<file path="config.mk">
export PLATFORM = asap7
export DESIGN_NAME = front_pipe_regs_flat
export DESIGN_NICKNAME = d
export VERILOG_FILES = /design/src/rtl/mips_pipe_pkg.sv /design/src/rtl/front_pipe_regs_if.sv /design/src/rtl/pipe_reg_en_clr.sv /design/src/rtl/front_pipe_regs.sv /design/src/flat_wrapper.sv
export SDC_FILE = /design/constraint.sdc
export NUM_CORES = 1
export LEC_CHECK = 0
export ABC_CLOCK_PERIOD_IN_PS = 350
export BUFFER_PORTS_ARGS = -buffer_cell BUFx2_ASAP7_75t_R
export CELL_PAD_IN_SITES_DETAIL_PLACEMENT = 1
export CELL_PAD_IN_SITES_GLOBAL_PLACEMENT = 1
export CORE_MARGIN = 1.2
export CORE_UTILIZATION = 41
export CORNER = TC
export CTS_BUF_LIST = BUFx4_ASAP7_75t_R BUFx8_ASAP7_75t_R
export DETAILED_ROUTE_END_ITERATION = 10
export HOLD_SLACK_MARGIN = 5.0
export PLACE_DENSITY_LB_ADDON = 0.1
export REMOVE_ABC_BUFFERS = 1
export SLEW_MARGIN = 20
export SYNTH_ARGS = -nofsm -noshare
export SYNTH_HDL_FRONTEND = slang
export SYNTH_SLANG_ARGS = --single-unit
</file>
<file path="constraint.sdc">
# times in ps, capacitances in fF
create_clock -name clk -period 350 [get_ports clk]
set_input_delay 70 -clock clk [delete_from_list [all_inputs] [get_ports clk]]
set_output_delay 70 -clock clk [all_outputs]
set_load 5 [all_outputs]
</file>
<file path="src/rtl/mips_pipe_pkg.sv">
// Shared constants and types for the 5-stage MIPS pipeline: reset PC, bubble
// instruction, opcode/funct codes and instruction field positions used by the
// front-end registers, hazard unit and forwarding logic.
package mips_pipe_pkg;

    localparam logic [31:0] PC_RESET = 32'h0000_3000;
    localparam logic [31:0] NOP_WORD = 32'h0000_0000;

    // Primary opcodes (instr[31:26])
    localparam logic [5:0] OP_SPECIAL = 6'b000000;
    localparam logic [5:0] OP_REGIMM  = 6'b000001;
    localparam logic [5:0] OP_J       = 6'b000010;
    localparam logic [5:0] OP_JAL     = 6'b000011;
    localparam logic [5:0] OP_BEQ     = 6'b000100;
    localparam logic [5:0] OP_BNE     = 6'b000101;
    localparam logic [5:0] OP_ADDIU   = 6'b001001;
    localparam logic [5:0] OP_ORI     = 6'b001101;
    localparam logic [5:0] OP_LUI     = 6'b001111;
    localparam logic [5:0] OP_LW      = 6'b100011;
    localparam logic [5:0] OP_SW      = 6'b101011;

    // SPECIAL funct codes (instr[5:0])
    localparam logic [5:0] FN_SLL  = 6'b000000;
    localparam logic [5:0] FN_JR   = 6'b001000;
    localparam logic [5:0] FN_JALR = 6'b001001;
    localparam logic [5:0] FN_ADDU = 6'b100001;
    localparam logic [5:0] FN_SUBU = 6'b100011;

    // Register field positions
    localparam int RS_MSB = 25;
    localparam int RS_LSB = 21;
    localparam int RT_MSB = 20;
    localparam int RT_LSB = 16;
    localparam int RD_MSB = 15;
    localparam int RD_LSB = 11;

    // Everything the D/E register carries, packed so one register cell holds it
    typedef struct packed {
        logic [31:0] ir;
        logic [31:0] pc4;
        logic [31:0] rs_val;
        logic [31:0] rt_val;
        logic [31:0] imm;
    } de_regs_t;

    function automatic logic [4:0] rs_of(input logic [31:0] instr);
        return instr[RS_MSB:RS_LSB];
    endfunction

    function automatic logic [4:0] rt_of(input logic [31:0] instr);
        return instr[RT_MSB:RT_LSB];
    endfunction

    function automatic logic [4:0] rd_of(input logic [31:0] instr);
        return instr[RD_MSB:RD_LSB];
    endfunction

endpackage

</file>
<file path="src/rtl/front_pipe_regs_if.sv">
// Bundle between the front-end registers and the surrounding core: fetch
// address/data, hazard stall, D-stage next-PC decision and operands, and the
// F/D and D/E register outputs. The slave modport is the register block.
interface front_pipe_regs_if;

    logic [31:0] instr_f;
    logic [31:0] pc_f;
    logic        stall;
    logic        npc_sel_d;
    logic [31:0] npc_target_d;
    logic [31:0] rs_val_d;
    logic [31:0] rt_val_d;
    logic [31:0] imm_ext_d;
    logic [31:0] ir_d;
    logic [31:0] pc4_d;
    logic [31:0] ir_e;
    logic [31:0] pc4_e;
    logic [31:0] rs_val_e;
    logic [31:0] rt_val_e;
    logic [31:0] imm_e;

    modport master (
        output instr_f, stall, npc_sel_d, npc_target_d,
               rs_val_d, rt_val_d, imm_ext_d,
        input  pc_f, ir_d, pc4_d, ir_e, pc4_e, rs_val_e, rt_val_e, imm_e
    );

    modport slave (
        input  instr_f, stall, npc_sel_d, npc_target_d,
               rs_val_d, rt_val_d, imm_ext_d,
        output pc_f, ir_d, pc4_d, ir_e, pc4_e, rs_val_e, rt_val_e, imm_e
    );

endinterface

</file>
<file path="src/rtl/pipe_reg_en_clr.sv">
// Generic pipeline register: async active-low reset to RESET_VAL, synchronous
// clear to CLEAR_VAL (takes priority over enable), otherwise loads d when en=1.
module pipe_reg_en_clr #(
    parameter int               WIDTH     = 32,
    parameter logic [WIDTH-1:0] RESET_VAL = '0,
    parameter logic [WIDTH-1:0] CLEAR_VAL = '0
) (
    input  logic             clk,
    input  logic             reset_n,
    input  logic             en,
    input  logic             clr,
    input  logic [WIDTH-1:0] d,
    output logic [WIDTH-1:0] q
);

    // Reset, then clear-to-value, then load when enabled, else hold
    always_ff @(posedge clk or negedge reset_n) begin
        if (!reset_n) begin
            q <= RESET_VAL;
        end else if (clr) begin
            q <= CLEAR_VAL;
        end else if (en) begin
            q <= d;
        end
    end

endmodule

</file>
<file path="src/rtl/front_pipe_regs.sv">
// Front end of the 5-stage MIPS core: PC, F/D and D/E registers.
// A stall holds PC and F/D and turns D/E into a bubble. Branches have a delay
// slot, so a taken branch only redirects the PC and never flushes F/D.
// Optional build macro FRONT_STALL_CNT_EN adds a saturating stall_cnt output.
module front_pipe_regs #(
    parameter logic [31:0] PC_RESET = mips_pipe_pkg::PC_RESET,
    parameter logic [31:0] NOP_WORD = mips_pipe_pkg::NOP_WORD
) (
    input  logic clk,
    input  logic reset_n,
    front_pipe_regs_if.slave bus
`ifdef FRONT_STALL_CNT_EN
    ,
    output logic [31:0] stall_cnt
`endif
);

    import mips_pipe_pkg::*;

    localparam logic [63:0]  FD_RESET = {NOP_WORD, 32'h0};
    localparam logic [159:0] DE_EMPTY = {NOP_WORD, 128'h0};

    logic [31:0] pc_plus4;
    logic [31:0] npc;
    logic [63:0] fd_q;
    de_regs_t    de_d;
    de_regs_t    de_q;

    // Target low bits are dropped so the PC can never become misaligned
    always_comb begin
        pc_plus4 = bus.pc_f + 32'd4;
        npc      = bus.npc_sel_d ? {bus.npc_target_d[31:2], 2'b00} : pc_plus4;
    end

    pipe_reg_en_clr #(
        .WIDTH    (32),
        .RESET_VAL(PC_RESET),
        .CLEAR_VAL(PC_RESET)
    ) u_pc (
        .clk    (clk),
        .reset_n(reset_n),
        .en     (~bus.stall),
        .clr    (1'b0),
        .d      (npc),
        .q      (bus.pc_f)
    );

    pipe_reg_en_clr #(
        .WIDTH    (64),
        .RESET_VAL(FD_RESET),
        .CLEAR_VAL(FD_RESET)
    ) u_fd (
        .clk    (clk),
        .reset_n(reset_n),
        .en     (~bus.stall),
        .clr    (1'b0),
        .d      ({bus.instr_f, pc_plus4}),
        .q      (fd_q)
    );

    // D/E input gathers the F/D contents with the forwarded D-stage operands
    always_comb begin
        de_d.ir     = fd_q[63:32];
        de_d.pc4    = fd_q[31:0];
        de_d.rs_val = bus.rs_val_d;
        de_d.rt_val = bus.rt_val_d;
        de_d.imm    = bus.imm_ext_d;
    end

    pipe_reg_en_clr #(
        .WIDTH    (160),
        .RESET_VAL(DE_EMPTY),
        .CLEAR_VAL(DE_EMPTY)
    ) u_de (
        .clk    (clk),
        .reset_n(reset_n),
        .en     (1'b1),
        .clr    (bus.stall),
        .d      (de_d),
        .q      (de_q)
    );

    // Fan register contents back out onto the bus
    always_comb begin
        bus.ir_d     = fd_q[63:32];
        bus.pc4_d    = fd_q[31:0];
        bus.ir_e     = de_q.ir;
        bus.pc4_e    = de_q.pc4;
        bus.rs_val_e = de_q.rs_val;
        bus.rt_val_e = de_q.rt_val;
        bus.imm_e    = de_q.imm;
    end

`ifdef FRONT_STALL_CNT_EN
    // Count stalled edges, sticking at all-ones instead of wrapping
    always_ff @(posedge clk or negedge reset_n) begin
        if (!reset_n) begin
            stall_cnt <= 32'h0;
        end else if (bus.stall && (stall_cnt != 32'hFFFF_FFFF)) begin
            stall_cnt <= stall_cnt + 32'd1;
        end
    end
`endif

endmodule

</file>
<file path="src/flat_wrapper.sv">
// flat-port wrapper written by rule: the top's interface ports become plain ports
module front_pipe_regs_flat import mips_pipe_pkg::*;
#(
    parameter logic [31:0] PC_RESET = mips_pipe_pkg::PC_RESET,
    parameter logic [31:0] NOP_WORD = mips_pipe_pkg::NOP_WORD
)
  (clk, reset_n, bus_instr_f, bus_stall, bus_npc_sel_d, bus_npc_target_d, bus_rs_val_d, bus_rt_val_d, bus_imm_ext_d, bus_pc_f, bus_ir_d, bus_pc4_d, bus_ir_e, bus_pc4_e, bus_rs_val_e, bus_rt_val_e, bus_imm_e);
  front_pipe_regs_if bus_i ();
  input  logic clk;
  input  logic reset_n;
  input wire logic [$bits(bus_i.instr_f)-1:0] bus_instr_f;
  input wire logic [$bits(bus_i.stall)-1:0] bus_stall;
  input wire logic [$bits(bus_i.npc_sel_d)-1:0] bus_npc_sel_d;
  input wire logic [$bits(bus_i.npc_target_d)-1:0] bus_npc_target_d;
  input wire logic [$bits(bus_i.rs_val_d)-1:0] bus_rs_val_d;
  input wire logic [$bits(bus_i.rt_val_d)-1:0] bus_rt_val_d;
  input wire logic [$bits(bus_i.imm_ext_d)-1:0] bus_imm_ext_d;
  output wire logic [$bits(bus_i.pc_f)-1:0] bus_pc_f;
  output wire logic [$bits(bus_i.ir_d)-1:0] bus_ir_d;
  output wire logic [$bits(bus_i.pc4_d)-1:0] bus_pc4_d;
  output wire logic [$bits(bus_i.ir_e)-1:0] bus_ir_e;
  output wire logic [$bits(bus_i.pc4_e)-1:0] bus_pc4_e;
  output wire logic [$bits(bus_i.rs_val_e)-1:0] bus_rs_val_e;
  output wire logic [$bits(bus_i.rt_val_e)-1:0] bus_rt_val_e;
  output wire logic [$bits(bus_i.imm_e)-1:0] bus_imm_e;
  assign bus_i.instr_f = bus_instr_f;
  assign bus_i.stall = bus_stall;
  assign bus_i.npc_sel_d = bus_npc_sel_d;
  assign bus_i.npc_target_d = bus_npc_target_d;
  assign bus_i.rs_val_d = bus_rs_val_d;
  assign bus_i.rt_val_d = bus_rt_val_d;
  assign bus_i.imm_ext_d = bus_imm_ext_d;
  assign bus_pc_f = bus_i.pc_f;
  assign bus_ir_d = bus_i.ir_d;
  assign bus_pc4_d = bus_i.pc4_d;
  assign bus_ir_e = bus_i.ir_e;
  assign bus_pc4_e = bus_i.pc4_e;
  assign bus_rs_val_e = bus_i.rs_val_e;
  assign bus_rt_val_e = bus_i.rt_val_e;
  assign bus_imm_e = bus_i.imm_e;
  front_pipe_regs #(.PC_RESET(PC_RESET), .NOP_WORD(NOP_WORD)) u_core (.clk(clk), .reset_n(reset_n), .bus(bus_i));
endmodule
</file>
==> results.yml, run 1 <==
timing:
  tns_ps: 0
  worstMarginPinSlew_ps: 188
  max_freq_mhz: 2970
  finalHoldViolCount: 0
  maxSlewHeadroom_pct: 41.2
  finalSetupViolations: 0
  rsz0062_at_grt: "no"
  post-route-min-period_ps: 337
  slew_viol_final: 0
  hold_ws_ps: 9.38
  finalCritPeriodShare_pct: 96.2
  clock_skew_ps: 7.44
detailed_routing:
  viasPerCell: 6.17
  num_vias: 13424
  drtIter0Drc: 238
  drt_pass1_iterations: 4
  wl_um: 5140
  ant_nets: 0
  wl_per_cell_um: 2.36
  drc: 0
clock_tree:
  cts_tree: "built"
  cts_buffer_depth: 3
  cts_hold_buffers: 280
  cts_htree_levels: 1
  cts_resized: 0
  clock_sinks: 251
  cts_buffers: 30
  cts_post_setup_buffers_inserted: 0
  clock_latency_ps: 103
  clk_pin_slew_worst_paths_ps: 17
  root_buffer: "BUFx4"
finish:
  n_antenna_cell: 0
  nets: 2176
  fill_cells: 2974
  drive_gt1_share_pct: 48.9
  area_delta_synth_final_pct: 46.5
synth:
  ys_warn_count: 1
  yosysTopAreaCell: "DFFASRHQNx1"
  syn-cell-area_um2: 158
  synthCells: 1054
  ys_top_cells_by_count: "INVx1 (254), DFFASRHQNx1 (251), AND2x2 (151), AO21x1 (79), NOR2x1 (67)"
  synth_most_common_cell: "INVx1"
  yosys-top-cells-area: "DFFASRHQNx1 (60%), AND2x2 (8.3%), INVx1 (7.0%), AO21x1 (4.4%), NOR2x1 (3.7%)"
  synth_async_sr_flop_share_pct: 100
  ys_ff_latch: 251
  synth.avg_cell_area_um2: 0.150
  ys.flop_type: "DFFASRHQNx1"
  yosysSeqAreaShare_pct: 60.0
  synth_top_area_share_pct: 60.0
  synth_cell_types: 33
critical_path:
  startpoint: "u_core.u_pc.q[27]"
  timing.rr.start: "u_core.u_pc.q[5]"
  critPathRequiredTime_ps: 280
  endpoint_kind: "primary output"
  worstPathArrival_ps: 267
  path_max_fanout: 9
  critPathKind: "reg -> out"
  cp-start-kind: "flip-flop"
placed_design:
  place_hpwl_um: 3280
  gp_routability_congestion: 0.554
  numPortBuffers: 413
power:
  p_total_mw: 2.08
  p_leak_nw: 155
  ir_drop_mv: 3.28
  power-per-cell-area_nw_per_um2: 8940
global_routing:
  overflow: 0
  track_usage_pct: 12.5
  first_global_vias: 13235
  grt_max_degree: 51
  grt_pass1_wl_um: 7670
run:
  maxCapViolations: 0
floorplan:
  io_pins: 420
  start_util_pct: 41.6
  dieArea_um2: 487
  row_count: 72
  die_h_um: 22.1
  die_w_um: 22.1
  coreArea_um2: 381
run_status:
  outcome: "finished clean"
worst_hold_path:
  hp-class: "in -> async"
-- cell usage in the layout (no fill, tap or decap), types with 9 or more instances in the layout --
cell type / netlist / final
INVx1: 254 / 253
BUFx4: 0 / 12
BUFx3: 4 / 21
OA22x2: 9 / 9
BUFx6f: 1 / 16
AND2x2: 151 / 151
AO22x1: 13 / 13
OAI21x1: 18 / 18
AND3x1: 19 / 19
OR3x1: 14 / 14
TIEHIx1: 1 / 251
NOR2x1: 67 / 67
NAND2x1: 14 / 14
AO21x1: 79 / 79
OA21x2: 19 / 19
OA211x2: 14 / 14
BUFx8: 0 / 40
BUFx2: 54 / 693
DFFASRHQNx1: 251 / 251
OR4x1: 29 / 29
-- sequential cells by signal, summed over array words and instances (netlist names) --
signal and cells:
u_core.u_de.q 159, u_core.u_fd.q 62, u_core.u_pc.q 30
-- per-stage QoR --
stage          utilization, %  cells  setup WS, ps  area [um^2]
5_1_grt                  61.0   2175         0.614          232
2_1_floorplan               -   1248          -344          165
6_report                 61.0   2175          13.3          232
3_5_place_dp             53.5   1842          28.4          204
4_1_cts                  60.9   2173          10.7          232
3_3_place_gp             53.5   1842          30.1          204
-- worst max-delay path, stage by stage (launching register included) --
cell	delay [ps]
DFFASRHQNx1	88
INVx1	36
BUFx2	37
-- path summary, 6_finish.rpt --
kind | end | slack [ps] | cells past startpoint
max | bus_pc_f[27] | 13 | 2
min | u_core.u_de.q[54] | 9 | 3
max reg2reg | u_core.u_fd.q[21] | 16 | 5
min reg2reg | u_core.u_de.q[107] | 52 | 1
max in group asynchronous | u_core.u_de.q[132] | 226 | 4
min in group clk | u_core.u_pc.q[2] | 15 | 3
-- routing by layer --
metal / routed length (um) / part of all wire (%) / vias up / global-route usage (%)
M1: - / - / 4862 / -
M2: 1700 / 33 / 7297 / 26.6
M3: 2510 / 49 / 1008 / 26.3
M4: 689 / 13 / 257 / 5.19
M5: 242 / 4.7 / 0 / 3.06
M6: 0 / 0 / 0 / 0
M7: 0 / 0 / - / 0
-- power by group --
group	switching [mW]	total [mW]	internal, mW
clock network	0.302	0.731	0.429
registers	0.0518	0.762	0.710
logic	0.343	0.583	0.240
-- logic make-up after synthesis --
| logic type | synth area share (%) |
|---|---|
| AOI/OAI and AO/OA | 11.3 |
| and+or+nand+nor | 18.2 |
| DFF | 60.0 |
| buffers and inverters | 9.88 |
| other | 0.0552 |
| xor gates and xnor gates | 0.607 |
-- area by class of cell --
| type | instances | area, um^2 | area share [%] |
|---|---|---|---|
| clock buffers | 50 | 7.95 | 3.42 |
| repair buffers | 732 | 55.0 | 23.7 |
| tie cells | 256 | 11.2 | 4.82 |
| multi-input cells | 487 | 47.6 | 20.5 |
| flip-flops and latches | 251 | 95.1 | 41.0 |
| inverters | 254 | 11.2 | 4.80 |
| well taps | 144 | 4.20 | 1.81 |
| clock inverters | 1 | 0.0583 | 0.0251 |
Note: power is estimated with default switching activity, not from simulation.
==> run 2: changes to the inputs <==
ABC_CLOCK_PERIOD_IN_PS = 340   (was 350)
CORE_UTILIZATION = 43   (was 41)
CTS_BUF_LIST = default   (was BUFx4_ASAP7_75t_R BUFx8_ASAP7_75t_R)
SYNTH_HIERARCHICAL = 1   (was default)
SYNTH_MINIMUM_KEEP_SIZE = 0   (was default)
clock period = 340 ps   (was 350 ps; I/O delays follow)
==> run 2 against run 1 <==
Against the previous run:
- the flow now finishes with violations (slew limit)
- non-clock buffer count is 173 lower
- die area is 25% higher
- routed wire length up 10%
- first-iteration DRC count rose by 55%
- combinational power is 22% lower
- final cell count is 13% higher
- via count up 17%
- critical endpoint is now u_core/u_pc/q[12]
- largest cell class unchanged
- largest power group is now clock
==> results.yml, run 2 <==
detailed_routing:
  viasPerCell: 6.37
  num_vias: 15707
  drtIter0Drc: 370
  drc: 0
  wl_per_cell_um: 2.30
  ant_nets: 0
  wl_um: 5670
  drt_pass1_iterations: 4
placed_design:
  place_hpwl_um: 4020
  pre_cts_ws_ps: 5.24
  numPortBuffers: 417
  place_area_um2: 253
  gp_routability_congestion: 0.571
timing:
  post-route-min-period_ps: 325
  hold_ws_ps: 7.98
  finalCritPeriodShare_pct: 95.5
  rsz0062_at_grt: "no"
  fin_ws_ps: 15.2
  worstMarginPinSlew_ps: 730
  maxSlewHeadroom_pct: -128
  finalHoldViolCount: 0
  max_freq_mhz: 3080
  clock_skew_ps: 6.64
  slew_viol_final: 294
  finalSetupViolations: 0
synth:
  synth.avg_cell_area_um2: 0.138
  ys.flop_type: "DFFASRHQNx1"
  syn-cell-area_um2: 214
  ys_warn_count: 36
  yosysTopAreaCell: "DFFASRHQNx1"
  synth_most_common_cell: "OR2x2"
  synth_compound_area_share_pct: 16.0
  synth_comb_area_leader: "simple AND/OR/NAND/NOR gates"
  synth_cell_types: 30
  synthXorXnorAreaFrac_pct: 1.80
  synth_top_area_share_pct: 45.3
  synth_fa_ha_area_share_pct: 0
  synth_async_sr_flop_share_pct: 100
  ys_ff_latch: 256
  synth-simple-area-share_pct: 25.7
  synthCells: 1555
  yosys-top-cells-area: "DFFASRHQNx1 (45%), AOI21x1 (14%), OR2x2 (11%), NAND2x1 (11%), INVx1 (5.5%)"
  yosysSeqAreaShare_pct: 45.3
  ys_top_cells_by_count: "OR2x2 (280), INVx1 (269), AOI21x1 (261), NAND2x1 (261), DFFASRHQNx1 (256)"
critical_path:
  startpoint: "u_core/u_pc/q[5]"
  cp-start-kind: "flip-flop"
  path_max_fanout: 7
  critPathRequiredTime_ps: 416
  critPathKind: "reg -> reg"
  worstPathArrival_ps: 401
  ff2ff_path_depth: 8
  r2r_setup_slack_ps: 15
  crit_end: "u_core/u_pc/q[12]"
  timing.rr.end: "u_core/u_pc/q[12]"
  endpoint_kind: "flip-flop"
  timing.rr.start: "u_core/u_pc/q[5]"
run_status:
  outcome: "finished, violations left"
  violations: "slew limit"
power:
  p_total_mw: 1.79
  p_switching_mw: 0.636
  pwr-share-seq_pct: 34.7
  p_leak_nw: 202
  p_int_mw: 1.15
  clkPwrFrac_pct: 39.8
  power-per-cell-area_nw_per_um2: 6680
  sw_frac_of_total_pct: 35.5
  power_frac_comb_pct: 25.5
  ir_drop_mv: 4.28
finish:
  n_antenna_cell: 0
  layout.cells.most_common_list: "BUFx2 (526), OR2x2 (280), INVx1 (268)"
  layout_commonest_cell: "BUFx2"
  reg_top3: "u_core/u_de/q x160, u_core/u_fd/q x64, u_core/u_pc/q x32"
  largest-register: "u_core/u_de/q"
  design_area_um2: 268
  largest_reg_flops: 160
  nets: 2455
  drive_gt1_share_pct: 40.9
  area_delta_synth_final_pct: 25.2
clock_tree:
  root_buffer: "BUFx8"
  clock_latency_ps: 86
  cts_buffer_depth: 3
  cts_buffers: 17
  cts_htree_levels: 1
  cts_post_setup_buffers_inserted: 0
  cts_tree: "built"
  clk_pin_slew_worst_paths_ps: 16
  clock_sinks: 256
floorplan:
  die_h_um: 24.7
  die_w_um: 24.7
  coreArea_um2: 493
  row_count: 82
  start_util_pct: 43.5
  io_pins: 420
  dieArea_um2: 611
global_routing:
  overflow: 0
  track_usage_pct: 10.8
  grt_max_degree: 321
  grt_pass1_wl_um: 8570
  first_global_vias: 15097
worst_hold_path:
  hp-class: "in -> reg"
run:
  maxCapViolations: 0
-- run 2: cell count changes in the layout (fill, tap and decap cells not counted), moves of 15 or more --
cell     previous run  this run
AND2x2            151        18
AO21x1             79         2
AOI21x1             0       261
BUFx2             693       526
BUFx8              40         6
INVx1             253       268
NAND2x1            14       261
NOR2x1             67         2
OAI21x1            18         0
OR2x2               7       280
OR4x1              29         0
-- run 2: worst min-delay path by stage --
stage / from / end / slack [ps] / depth (start not counted)
final: bus_imm_ext_d[27] / u_core/u_de/q[27] / 8 / 3
after global routing: bus_imm_ext_d[30] / u_core/u_de/q[30] / 5 / 3
after CTS: bus_rt_val_d[29] / u_core/u_de/q[61] / 5 / 3
after detailed placement: u_core/u_fd/q[51] / u_core/u_fd/q[51] / 73 / 2
after global placement: u_core/u_pc/q[5] / u_core/u_pc/q[5] / 73 / 2
after floorplan: reset_n / u_core/u_pc/q[12] / 41 / 0
-- run 2: worst max-delay path, stage by stage, from the launching register on --
cell,delay [ps]
DFFASRHQNx1,62
INVx1,24
AND4x2,54
BUFx3,33
AND4x2,38
XOR2x2,30
OA21x2,24
AND2x2,20
OR3x1,29
-- run 2: power by group through the flow --
stage | sequential (mW) | combinational, mW | clock [mW]
finish | 0.621 | 0.457 | 0.713
global route | 0.623 | 0.477 | 0.750
CTS | 0.622 | 0.441 | 0.724
detailed placement | 0.634 | 0.421 | 0
global placement | 0.633 | 0.418 | 0
floorplan | 0.631 | 0.281 | 0
-- run 2: area by class of cell --
cell class	instances	area [um^2]
multi-input cells	929	93.3
tie cells	259	11.3
inverters	269	11.8
clock buffers	26	6.27
flip-flops and latches	256	97.0
well taps	164	4.78
clock inverters	2	0.423
fillers	3627	225
repair buffers	559	43.1
-- run 2: routing by layer --
layer  global-route usage, %  share of wire (%)  vias up  wire (um)
M2                      24.5                 39     8712       2200
M3                      21.1                 46      832       2610
M6                         0                  0        0          0
M1                         -                  -     5912          -
M4                      4.92                 11      249        597
M5                      2.94                4.6        2        262
M7                         0                  0        -          0
-- run 2: cell families after synthesis --
| group | Yosys count |
|---|---|
| simple gates | 614 |
| buf+inv | 365 |
| compound gates | 291 |
| flops | 256 |
| xor+xnor | 24 |
| other cells | 5 |
-- run 2: stage by stage --
step / util [%] / cells / setup TNS, ps
2_1_floorplan: - / 1713 / -45471
3_3_place_gp: 51.3 / 2327 / 0
3_5_place_dp: 51.3 / 2327 / 0
4_1_cts: 54.0 / 2446 / 0
5_1_grt: 54.4 / 2464 / 0
6_report: 54.4 / 2464 / 0
-- run 2: what timing repair did --
item,CTS,global route
hold endpoints to repair,95,29
resized for setup,0,2
endpoints found under the setup margin,0,10
hold buffers,91,16
==> run 3: changes to the inputs <==
CORE_MARGIN = 1   (was 1.2)
SLEW_MARGIN = default   (was 20)
==> run 3 against run 2 <==
Against the previous run:
- the flow still finishes with violations (slew limit)
- clock power shrank 0.6%
- hold slack got worse by 0.28 ps
- flip-flop and latch count stayed put
- global-route usage up 0.14 points
- cell area down 0.71%
- utilization shrank 0.39 points
- sequential power barely moved
- setup slack got worse by 4.8 ps
==> results.yml, run 3 (synthesis results as in run 2) <==
detailed_routing:
  dr_wl_m3_um: 2590
  dr_wl_m4_um: 576
  ant_nets: 0
  wl_per_cell_um: 2.25
  viasPerCell: 6.34
  drtIter0Drc: 289
  wl_m2_um: 2150
  num_vias: 15571
  drc: 0
  drt_pass1_iterations: 4
  wl_um: 5530
floorplan:
  io_pins: 420
  die_h_um: 24.3
  dieArea_um2: 591
  row_count: 82
  coreArea_um2: 493
  start_util_pct: 43.5
  die_w_um: 24.3
worst_hold_path:
  min_to: "u_core/u_fd/q[40]"
  hold_depth: 3
  hold_start: "bus_instr_f[8]"
  hp-class: "in -> reg"
clock_tree:
  clock_latency_ps: 87
  clock_sinks: 256
  root_buffer: "BUFx8"
  cts_buffer_depth: 3
  cts_buffers: 16
  cts_htree_levels: 1
  cts_tree: "built"
  clk_pin_slew_worst_paths_ps: 16
finish:
  area_delta_synth_final_pct: 24.3
  largest-register: "u_core/u_de/q"
  n_antenna_cell: 0
  nets: 2447
  layout_commonest_cell: "BUFx2"
  fill_cells: 3649
  reg_top3: "u_core/u_de/q x160, u_core/u_fd/q x64, u_core/u_pc/q x32"
  layout.cells.most_common_list: "BUFx2 (523), OR2x2 (280), INVx1 (268)"
  largest_reg_flops: 160
  drive_gt1_share_pct: 40.7
global_routing:
  overflow: 0
  track_usage_pct: 11.0
  grt_pass1_wl_um: 8350
  grt_max_degree: 321
  first_global_vias: 14993
critical_path:
  timing.rr.end: "u_core/u_pc/q[31]"
  path_buf_inv: 1
  path_delay_family: "simple AND/OR/NAND/NOR gates"
  path_max_fanout: 8
  critPathKind: "reg -> reg"
  timing.rr.start: "u_core/u_pc/q[12]"
  worstPathCellList: "INVx1 -> AND4x2 -> AND4x2 -> AND3x1 -> OA31x2 -> NAND2x1 -> AOI21x1"
  slowest_delay_ps: 70
  ff2ff_path_depth: 7
  cp-start-kind: "flip-flop"
  crit_top_cell: "AND4x2"
  endpoint_kind: "flip-flop"
  critPathRequiredTime_ps: 405
  worstPathArrival_ps: 395
  r2r_setup_slack_ps: 10
  slowest_stage: "DFFASRHQNx1"
timing:
  hold_ws_ps: 7.70
  clock_skew_ps: 9.64
  rsz0062_at_grt: "no"
  finalSetupViolations: 0
  slew_viol_final: 263
  finalCritPeriodShare_pct: 96.9
  finalHoldViolCount: 0
  max_freq_mhz: 3030
  tns_ps: 0
  maxSlewHeadroom_pct: -66.1
  worstMarginPinSlew_ps: 532
  post-route-min-period_ps: 330
power:
  p_leak_nw: 199
  ir_drop_mv: 3.50
  power-per-cell-area_nw_per_um2: 6680
run_status:
  violations: "slew limit"
  outcome: "finished, violations left"
placed_design:
  gp_routability_congestion: 0.560
  numPortBuffers: 417
  place_hpwl_um: 3960
run:
  maxCapViolations: 0
run 3: cell count changes in the layout (fill, tap and decap cells not counted):
cell and delta:
INVx4 +2, CKINVDCx5p33 -1, BUFx2 -3, INVx3 +1, INVx5 -1, BUFx24 -2, BUFx6f -5, BUFx3 +3
BUFx8 -1
run 3: layout make-up:
class,instances,area [um^2],share of cell area (%)
inverters,269,11.8,4.44
well taps,164,4.78,1.80
flip-flops and latches,256,97.0,36.5
tie cells,259,11.3,4.26
multi-input cells,929,93.3,35.1
clock buffers,25,6.23,2.34
clock inverters,3,0.248,0.0931
repair buffers,552,41.4,15.5
run 3: what timing repair did:
item                                    CTS  global route
hold endpoints to repair                118            33
setup buffers                             0             0
endpoints found under the setup margin    0            11
hold buffers                             80            25
resized for setup                         0             2
run 3: routing by layer:
layer / vias to the layer above / GRT usage, % / share of wire [%]
M7: - / 0 / 0
M6: 0 / 0 / 0
M5: 0 / 2.44 / 3.9
M4: 233 / 4.16 / 10
M3: 858 / 21.8 / 47
M2: 8583 / 25.6 / 39
M1: 5897 / - / -
run 3: power breakdown:
| part | total [mW] | internal, mW | switching (mW) |
|---|---|---|---|
| clock | 0.709 | 0.384 | 0.325 |
| combinational | 0.449 | 0.165 | 0.284 |
| sequential | 0.621 | 0.599 | 0.0213 |
run 3: through the flow:
step           setup slack (ps)  utilization [%]  power (mW)  instance area, um^2  cells
3_3_place_gp               9.65             51.2        1.05                  252   2324
4_1_cts                   0.992             53.7        1.78                  264   2432
6_report                   10.4             54.0        1.78                  266   2457
5_1_grt                    1.97             54.0        1.84                  266   2457
2_1_floorplan              -474                -       0.912                  213   1713
3_5_place_dp               2.89             51.2        1.05                  252   2324
run 3: worst max-delay path by stage:
stage	startpoint	endpoint	cells past startpoint
3_5_place_dp	u_core/u_pc/q[12]	u_core/u_pc/q[29]	7
6_report	u_core/u_pc/q[12]	u_core/u_pc/q[31]	7
2_1_floorplan	bus_stall	u_core/u_fd/q[61]	3
5_1_grt	u_core/u_pc/q[4]	u_core/u_pc/q[12]	8
4_1_cts	u_core/u_pc/q[12]	u_core/u_pc/q[31]	7
3_3_place_gp	u_core/u_pc/q[12]	u_core/u_pc/q[27]	7
run 3: worst reg2reg max path, delay by kind of cell (launching register included):
kind,cells,stage delay (ps)
flops,1,70
compound gates,2,44
buf+inv,1,33
simple gates,4,163
